$ cat config.mk
export PLATFORM = ihp-sg13g2
export DESIGN_NAME = data_mem_port
export DESIGN_NICKNAME = d
export VERILOG_FILES = /design/src/rtl/mem_pkg.sv /design/src/rtl/store_buffer.sv /design/src/rtl/data_mem_port.sv
export SDC_FILE = /design/constraint.sdc
export NUM_CORES = 1
export LEC_CHECK = 0
export BUFFER_PORTS_ARGS = -buffer_cell sg13g2_buf_2
export CORE_MARGIN = 25
export CORE_UTILIZATION = 57
export DETAILED_ROUTE_END_ITERATION = 7
export GPL_ROUTABILITY_DRIVEN = 0
export MAX_ROUTING_LAYER = Metal4
export PLACE_DENSITY = 0.95
export SETUP_SLACK_MARGIN = 0.02
export SYNTH_ARGS = -nofsm -noshare
export SYNTH_HDL_FRONTEND = slang
export SYNTH_SLANG_ARGS = --single-unit
$ cat constraint.sdc
create_clock -name clk -period 2.62 [get_ports clk]
set_input_delay 0.131 -clock clk [delete_from_list [all_inputs] [get_ports clk]]
set_output_delay 0.131 -clock clk [all_outputs]
set_load 0.01 [all_outputs]
$ cat src/rtl/mem_pkg.sv
// Shared types for the data-memory load/store port: FSM states, store-buffer entry, defaults.
package mem_pkg;

  localparam int unsigned CORE_AW     = 32;
  localparam int unsigned BYTE_W      = 8;
  localparam int unsigned TIMEOUT_DEF = 255;

  typedef enum logic [1:0] {
    IDLE    = 2'd0,
    WR_BUSY = 2'd1,
    RD_WAIT = 2'd2,
    RD_DONE = 2'd3
  } state_e;

  typedef struct packed {
    logic                valid;
    logic [CORE_AW-1:0]  addr;
    logic [BYTE_W-1:0]   data;
  } sb_entry_t;

endpackage

$ cat src/rtl/store_buffer.sv
// One-entry posted-store buffer; flags when the current core address matches the held store.
module store_buffer
  import mem_pkg::*;
(
  input  logic               clk,
  input  logic               rst_n,
  input  logic               load,
  input  logic               clear,
  input  sb_entry_t          load_entry,
  input  logic [CORE_AW-1:0] match_addr,
  output logic               valid,
  output logic [BYTE_W-1:0]  data,
  output logic               hit_c
);

  sb_entry_t entry;

  // A new capture wins over a clear so a drain-ack and a back-to-back store can share a cycle.
  always_ff @(posedge clk or negedge rst_n) begin
    if (!rst_n) begin
      entry <= '0;
    end else if (load) begin
      entry <= load_entry;
    end else if (clear) begin
      entry.valid <= 1'b0;
    end
  end

  assign valid = entry.valid;
  assign data  = entry.data;
  assign hit_c = entry.valid && (entry.addr == match_addr);

endmodule

$ cat src/rtl/data_mem_port.sv
// Load/store unit bridging the single-cycle core to a byte-wide req/ack memory bus,
// with a one-entry posted store buffer, store-to-load forwarding and a bus timeout.
module data_mem_port
  import mem_pkg::*;
#(
  parameter int unsigned MEM_AW  = 16,
  parameter int unsigned TIMEOUT = TIMEOUT_DEF
) (
  input  logic              clk,
  input  logic              rst,
  input  logic              MemRead,
  input  logic              MemWrite,
  input  logic [31:0]       ALUResult,
  input  logic [31:0]       WriteData,
  output logic [31:0]       ReadData,
  output logic              Stall,
  output logic              MemFault,
  output logic              mem_req,
  output logic              mem_we,
  output logic [MEM_AW-1:0] mem_addr,
  output logic [7:0]        mem_wdata,
  input  logic              mem_ack,
  input  logic [7:0]        mem_rdata
);

  localparam int unsigned CNT_W = (TIMEOUT < 2) ? 1 : $clog2(TIMEOUT);

  state_e           state;
  logic [CNT_W-1:0] cnt;
  logic [7:0]       rd_byte;

  logic             sb_valid;
  logic [7:0]       sb_data;
  logic             sb_hit;
  sb_entry_t        sb_new;

  logic is_st, is_ld, oor, open_c, bad, tmo_hit;
  logic drain_ack, accept_st, issue_rd, fwd, sb_clear, stall_raw;
  logic unused_wdata_hi;

  assign unused_wdata_hi = ^WriteData[31:8];

  // Access decode; a simultaneous read+write strobe is a store.
  always_comb begin
    is_st     = MemWrite;
    is_ld     = MemRead && !MemWrite;
    oor       = (ALUResult >> MEM_AW) != 32'd0;
    open_c    = (state == IDLE) || (state == WR_BUSY);
    bad       = open_c && (is_st || is_ld) && oor;
    tmo_hit   = mem_req && !mem_ack && (cnt == CNT_W'(TIMEOUT - 1));
    drain_ack = (state == WR_BUSY) && mem_ack;
    accept_st = open_c && is_st && !oor && (!sb_valid || drain_ack);
    fwd       = open_c && is_ld && !oor && sb_hit;
    issue_rd  = open_c && is_ld && !oor && !sb_hit && (!sb_valid || drain_ack);
    sb_clear  = drain_ack || ((state == WR_BUSY) && tmo_hit);
    sb_new    = '{valid: 1'b1, addr: ALUResult, data: WriteData[7:0]};
  end

  // Core hold: pending store needs a free slot, a load needs forwarding or RD_DONE.
  always_comb begin
    stall_raw = 1'b0;
    case (state)
      IDLE, WR_BUSY: stall_raw = (is_st && !oor && !accept_st) || (is_ld && !oor && !fwd);
      RD_WAIT:       stall_raw = 1'b1;
      default:       stall_raw = 1'b0;
    endcase
  end

  assign Stall    = rst && stall_raw;
  assign ReadData = {24'd0, bad ? 8'h00 : (fwd ? sb_data : rd_byte)};

  store_buffer u_sb (
    .clk        (clk),
    .rst_n      (rst),
    .load       (accept_st),
    .clear      (sb_clear),
    .load_entry (sb_new),
    .match_addr (ALUResult),
    .valid      (sb_valid),
    .data       (sb_data),
    .hit_c      (sb_hit)
  );

  // FSM, bus registers and timeout counter; a new issue can follow an ack with no bubble.
  always_ff @(posedge clk or negedge rst) begin
    if (!rst) begin
      state     <= IDLE;
      cnt       <= '0;
      rd_byte   <= 8'h00;
      MemFault  <= 1'b0;
      mem_req   <= 1'b0;
      mem_we    <= 1'b0;
      mem_addr  <= '0;
      mem_wdata <= 8'h00;
    end else begin
      MemFault <= bad;
      if (accept_st || issue_rd) begin
        mem_req   <= 1'b1;
        mem_we    <= accept_st;
        mem_addr  <= ALUResult[MEM_AW-1:0];
        mem_wdata <= accept_st ? WriteData[7:0] : 8'h00;
        cnt       <= '0;
        state     <= accept_st ? WR_BUSY : RD_WAIT;
      end else begin
        case (state)
          IDLE: begin
            cnt <= '0;
          end
          WR_BUSY: begin
            if (mem_ack) begin
              mem_req <= 1'b0;
              mem_we  <= 1'b0;
              state   <= IDLE;
            end else if (tmo_hit) begin
              mem_req  <= 1'b0;
              mem_we   <= 1'b0;
              MemFault <= 1'b1;
              state    <= IDLE;
            end else begin
              cnt <= cnt + CNT_W'(1);
            end
          end
          RD_WAIT: begin
            if (mem_ack) begin
              rd_byte <= mem_rdata;
              mem_req <= 1'b0;
              state   <= RD_DONE;
            end else if (tmo_hit) begin
              rd_byte  <= 8'h00;
              mem_req  <= 1'b0;
              MemFault <= 1'b1;
              state    <= RD_DONE;
            end else begin
              cnt <= cnt + CNT_W'(1);
            end
          end
          RD_DONE: begin
            state <= IDLE;
          end
          default: begin
            state <= IDLE;
          end
        endcase
      end
    end
  end

endmodule
==> reports/summary.txt, run 1 <==
WL final: 19740 um
HPWL after DPL: 13330 um
WL per Instance: 34.09 um
DP Worst Slack: 0.5926 ns
# port buffers: 88
Reg area: 0.004213 mm2
Core ar.: 0.01317 mm2
number of CTS-inserted buffers: 17
max-fanout violation count: 1
worst setup margin: 0.5115 ns
end-of-flow core utilization: 71.61%
clock share of power: 30.6%
RSZ-0062 raised after global routing: no
synth top area cells: dfrbpq_1, mux2_1, xor2_1
# IOs: 137
initial antenna violation count: 0
post-route insts no fill: 579
H-Tree Depth: 4
CP Launch Type: input pin
share of layout cells above drive strength 1: 19.34%
Max VDD drop: 0.002759 V
Worst-path clk slew: 0.03 ns
Post-DP Area: 0.008627 mm2
fillers: 476
clock root buffer master: buf_4
Synth Flop Type: dfrbpq_1
postcts setup bufs: 0
outcome: finished, violations left
Hold Buf Count CTS: 19
critical path type: in -> out
most common cell after layout, fill and taps aside: buf_2
number of vias per cell: 6.853
Synth-to-Final Area Change: 21.50%
drt pass-1 iters: 5
Detailed Route Iter0 Violations: 475
crit share post-route: 80.48%
total gr overflow: 0
Initial Utilization: 58.94%
Clock Skew: 0.008869 ns
TritonCTS clock tree: done
P_int: 2.275 mW
first-pass GRT wire length: 29400 um
gr usage total: 13.08%
Die Wd: 166.7 um
Synth warnings: 1
number of instances in the placed design: 530
Finished Cell Area: 0.009433 mm2
synthesized area per cell: 18.18 um2
post-synth top area cell: dfrbpq_1
pwr/cell area: 287.0 mW/mm2
Tot Pwr: 2.707 mW
Final Hold Viols: 0
final setup TNS: 0 ns
DRT Metal2 WL: 10530 um
slew at the pin with the worst max-slew slack: 0.3764 ns
multi-input logic area: 0.003003 mm2
Post-Syn Area: 0.007764 mm2
layout net count: 648
vias: 3968
final setup vio count: 0
worst endpoint required time: 2.49 ns
switching share of power: 15.97%
Rel. slew slack: 84.99%
register area share after synthesis: 54.27%
Metal3 WL: 7035 um
Mapped Cells: 427
Die ar.: 0.02779 mm2
Min-Delay Path Class: in -> reg
Flop pwr share: 64.4%
max_cap viols: 0
Netlist cell types: 31
worst-path maximum fanout: 8
diodes inserted: 0
net switching power: 0.4325 mW
Rows: 30
failing checks: fanout limit
vias in the first global route: 3881
worst hold slack: 0.01987 ns
# DRC: 0
post_cts resized: 0
Die Y: 166.7 um
Seq cells post-synth: 86
Slew Viols, Final: 0
pin count of the biggest net entering global routing: 17
crit path capture type: output pin
combinational fraction of design power: 5.0%
Synth top area share: 54.27%
Final ANT Viol Nets: 0
# Taps: 0
clk buf depth: 2
min Tclk post-route: 2.109 ns
clock sink count: 86
Skew-Pair Late Insertion Delay: 0.34 ns
Arr. time, crit path: 1.98 ns
static leakage: 318.7 nW
commonest non-fill, non-tap cells in the layout: buf_2, dfrbpq_1, inv_1
Metal4 Wirelength: 2178 um
Max Freq: 0.4743 GHz
## power by group through the flow
stage          sequential, mW  clock, mW  combinational (mW)
3_3_place_gp             1.76          0               0.100
6_report                 1.74      0.829               0.135
5_1_grt                  1.74      0.874               0.145
4_1_cts                  1.74      0.810               0.124
2_1_floorplan            1.76          0              0.0434
3_5_place_dp             1.76          0               0.105
## registers in the layout (all words and copies together), names as in the netlist
register	cells
mem_wdata	8
u_sb.entry	32
MemFault	1
state	2
rd_byte	8
mem_addr	16
u_sb.valid	1
mem_req	1
u_sb.data	8
mem_we	1
cnt	8
## cell usage after synthesis, types with 2 or more instances
library cell and count:
nand3_1 5, and2_1 11, nand4_1 9, buf_1 33, buf_2 3, nor4_2 5
and3_1 3, nor2b_1 32, a221oi_1 5, mux2_1 40, nand2_1 22, o21ai_1 28
a22oi_1 9, nor4_1 11, dfrbpq_1 86, buf_8 2, nor3_1 6, inv_1 39
or2_1 2, nor2_1 12, and4_1 2, nand2b_1 10, a21oi_1 20, xor2_1 24
xnor2_1 2
## layer usage
metal | part of all wire, % | global-route usage, % | vias to the layer above
Metal5 | 0 | - | -
Metal4 | 11 | 1.269 | 0
Metal3 | 36 | 11.66 | 312
Metal2 | 53 | 26.71 | 1884
Metal1 | - | - | 1772
## worst max-delay path: stages
cell           delay [ns]
dlygate4sd3_1        0.37
buf_2                0.10
xor2_1               0.11
nor4_1               0.23
nand3_1              0.22
nor2_1               0.17
and3_1               0.31
mux2_1               0.23
buf_2                0.10
## logic make-up (layout without fill, tap and decap cells)
| logic type | Yosys count | count (layout) | share of synthesized area, % |
|---|---|---|---|
| AOI/OAI and AO/OA | 64 | 64 | 8.152 |
| muxes | 40 | 40 | 9.348 |
| and+or+nand+nor | 132 | 132 | 16.31 |
| DFF | 86 | 86 | 54.27 |
| xor gates and xnor gates | 26 | 26 | 4.861 |
| other | 1 | 24 | 0.09348 |
| buffers and inverters | 78 | 207 | 6.965 |
## final timing paths
path,startpoint,to,slack [ns],depth (start not counted)
setup / recovery,ALUResult[3],ReadData[6],0.51,9
max in group asynchronous,rst,cnt[5],1.87,4
min in group asynchronous,rst,u_sb.entry[29],0.16,2
hold / removal,ALUResult[0],u_sb.entry[8],0.02,2
setup reg to reg,u_sb.entry[20],mem_wdata[4],0.68,8
hold reg to reg,u_sb.entry[38],u_sb.entry[38],0.28,1
## cell type report
class / count / area share (%)
Clock inverter: 10 / 0.5770
Timing Repair Buffer: 141 / 14.68
Multi-Input combinational cell: 262 / 31.83
Sequential cell: 86 / 44.66
Clock buffer: 17 / 4.155
Inverter: 39 / 2.250
Tie cell: 24 / 1.847
Note: power is estimated with default switching activity, not from simulation.
==> run 2, diff against run 1 <==
Settings changed: CORE_UTILIZATION 57 to 48, PLACE_DENSITY 0.95 to 0.86.
Clock period 2.62 ns to 1.9 ns, I/O delays scaled along.
==> run 2 against run 1 <==
Effect of this change:
- the flow still finishes with violations (fanout limit)
- die area grew 13%
- via count shrank 2.2%
- global-route usage shrank 1.8 points
- sequential cell count is the same
- worst setup slack lost 0.41 ns
- sequential power grew 38%
- final cell count grew 3.5%
- core utilization shrank 10 points
- sequential share of layout area shrank 1.3 points
- worst hold slack gained 0.050 ns
- combinational power grew 47%
- clock power grew 40%
- critical path type unchanged
==> reports/summary.txt, run 2 (same netlist as run 1, synthesis figures left out) <==
drt pass-1 iters: 5
Rel. slew slack: 86.25%
HPWL after DPL: 13390 um
max-fanout violation count: 1
total gr overflow: 0
Min-Delay Path Class: in -> reg
diodes inserted: 0
worst hold slack: 0.07022 ns
WHS Path Cells: 4
Metal4 Wirelength: 1696 um
end-of-flow core utilization: 61.49%
final setup TNS: 0 ns
# IOs: 137
RSZ-0062 raised after global routing: yes
final setup vio count: 0
H-Tree Depth: 4
biggest registers after layout: u_sb.entry: 32 flops, mem_addr: 16 flops
layout net count: 668
clock sink count: 86
crit share post-route: 94.91%
Worst-path clk slew: 0.03 ns
number of instances in the placed design: 532
failing checks: fanout limit
most common cell after layout, fill and taps aside: buf_2
DP Worst Slack: 0.1107 ns
DR top layer: Metal4
Rows: 33
clock root buffer master: buf_4
number of CTS-inserted buffers: 17
pwr/cell area: 386.8 mW/mm2
gr usage total: 11.28%
pin count of the biggest net entering global routing: 17
slew at the pin with the worst max-slew slack: 0.3448 ns
max reg flops: 32
flop2flop setup slack: 0.20 ns
worst r2r src: u_sb.entry[16]
share of layout cells above drive strength 1: 20.37%
hold path start: mem_ack
CP most frequent cell: buf_2
initial antenna violation count: 0
Crit path largest cell delay: 0.37 ns
min Tclk post-route: 1.803 ns
Clock Skew: 0.006286 ns
multi-input logic area: 0.003046 mm2
Synth-to-Final Area Change: 25.19%
outcome: finished, violations left
number of vias per cell: 6.481
vias: 3882
# Taps: 0
WL final: 19080 um
Die Wd: 177.2 um
CP Launch Type: input pin
FF-to-FF End: mem_wdata[0]
fillers: 719
Worst Hold End: MemFault
Metal3 WL: 6720 um
worst setup margin: 0.09670 ns
Initial Utilization: 49.12%
CP max stage cell: dlygate4sd3_1
max_cap viols: 0
Skew-Pair Late Insertion Delay: 0.34 ns
Reg area: 0.004213 mm2
first-pass GRT wire length: 28290 um
Die Y: 177.2 um
WL per Instance: 31.85 um
number of cells on the worst reg-to-reg path: 9
static leakage: 460.0 nW
Largest Register: u_sb.entry
Die ar.: 0.03139 mm2
commonest non-fill, non-tap cells in the layout: buf_2, dfrbpq_1, inv_1
Post-DP Area: 0.008646 mm2
# port buffers: 88
Arr. time, crit path: 1.71 ns
crit-path cells: dlygate4sd3_1, buf_2, xor2_1, nor4_2, nand3_1, nor2_2, and3_2, mux2_1, buf_2
Final Hold Viols: 0
vias in the first global route: 3780
Max VDD drop: 0.003788 V
TritonCTS clock tree: done
Tot Pwr: 3.760 mW
critical path type: in -> out
worst-path maximum fanout: 8
# DRC: 0
post-route insts no fill: 599
Finished Cell Area: 0.009720 mm2
Core ar.: 0.01581 mm2
Max Freq: 0.5545 GHz
crit path capture type: output pin
Slew Viols, Final: 0
worst endpoint required time: 1.80 ns
clk buf depth: 2
Final ANT Viol Nets: 0
Detailed Route Iter0 Violations: 388
DRT Metal2 WL: 10660 um
==> run 2: changes by cell type in the layout (fill, tap and decap cells not counted), moves of 3 or more <==
| cell | before | now |
|---|---|---|
| buf_1 | 30 | 36 |
| buf_2 | 89 | 93 |
| dlygate4sd3_1 | 22 | 32 |
| nor4_1 | 11 | 8 |
| nor4_2 | 5 | 8 |
==> run 2: report_power, final <==
part,internal (mW),switching [mW]
registers,2.40,0.00362
logic,0.0959,0.102
clock network,0.651,0.507
==> run 2: per-layer routing <==
layer	global-route usage, %	vias to the layer above
Metal1	-	1806
Metal2	23.00	1828
Metal3	10.22	248
Metal4	0.9324	0
Metal5	-	-
==> run 2: layout make-up <==
class                      instances  share of cell area [%]
sequential                        86                   43.35
inverter                          39                   2.184
timing repair buffer             161                   16.74
clock inverter                    10                  0.5600
tie                               24                   1.792
multi-input combinational        262                   31.34
clock buffer                      17                   4.032
==> run 2: timing repair <==
item,4_1_cts,5_1_grt
setup buffers,0,8
pin swaps,0,6
endpoints found under the setup margin,8,16
hold buffers,32,0
endpoints found under the hold margin,56,0
gates resized for setup,1,6
==> run 2: worst max path at each step <==
stage	slack [ns]	end	cells past startpoint	startpoint
after floorplan	0.58	cnt[1]	7	u_sb.entry[13]
after global placement	0.18	mem_addr[6]	8	ALUResult[31]
after detailed placement	0.11	mem_addr[2]	8	ALUResult[22]
after CTS	0.05	ReadData[1]	9	ALUResult[3]
after global routing	0.009	ReadData[1]	7	u_sb.entry[16]
final	0.1	ReadData[1]	9	ALUResult[8]
==> run 2: critical path: cells and delay by family <==
| kind | cells | cell delay, ns |
|---|---|---|
| XOR/XNOR | 1 | 0.11 |
| buffers and inverters | 3 | 0.57 |
| AND/OR/NAND/NOR | 4 | 0.74 |
| multiplexers | 1 | 0.20 |
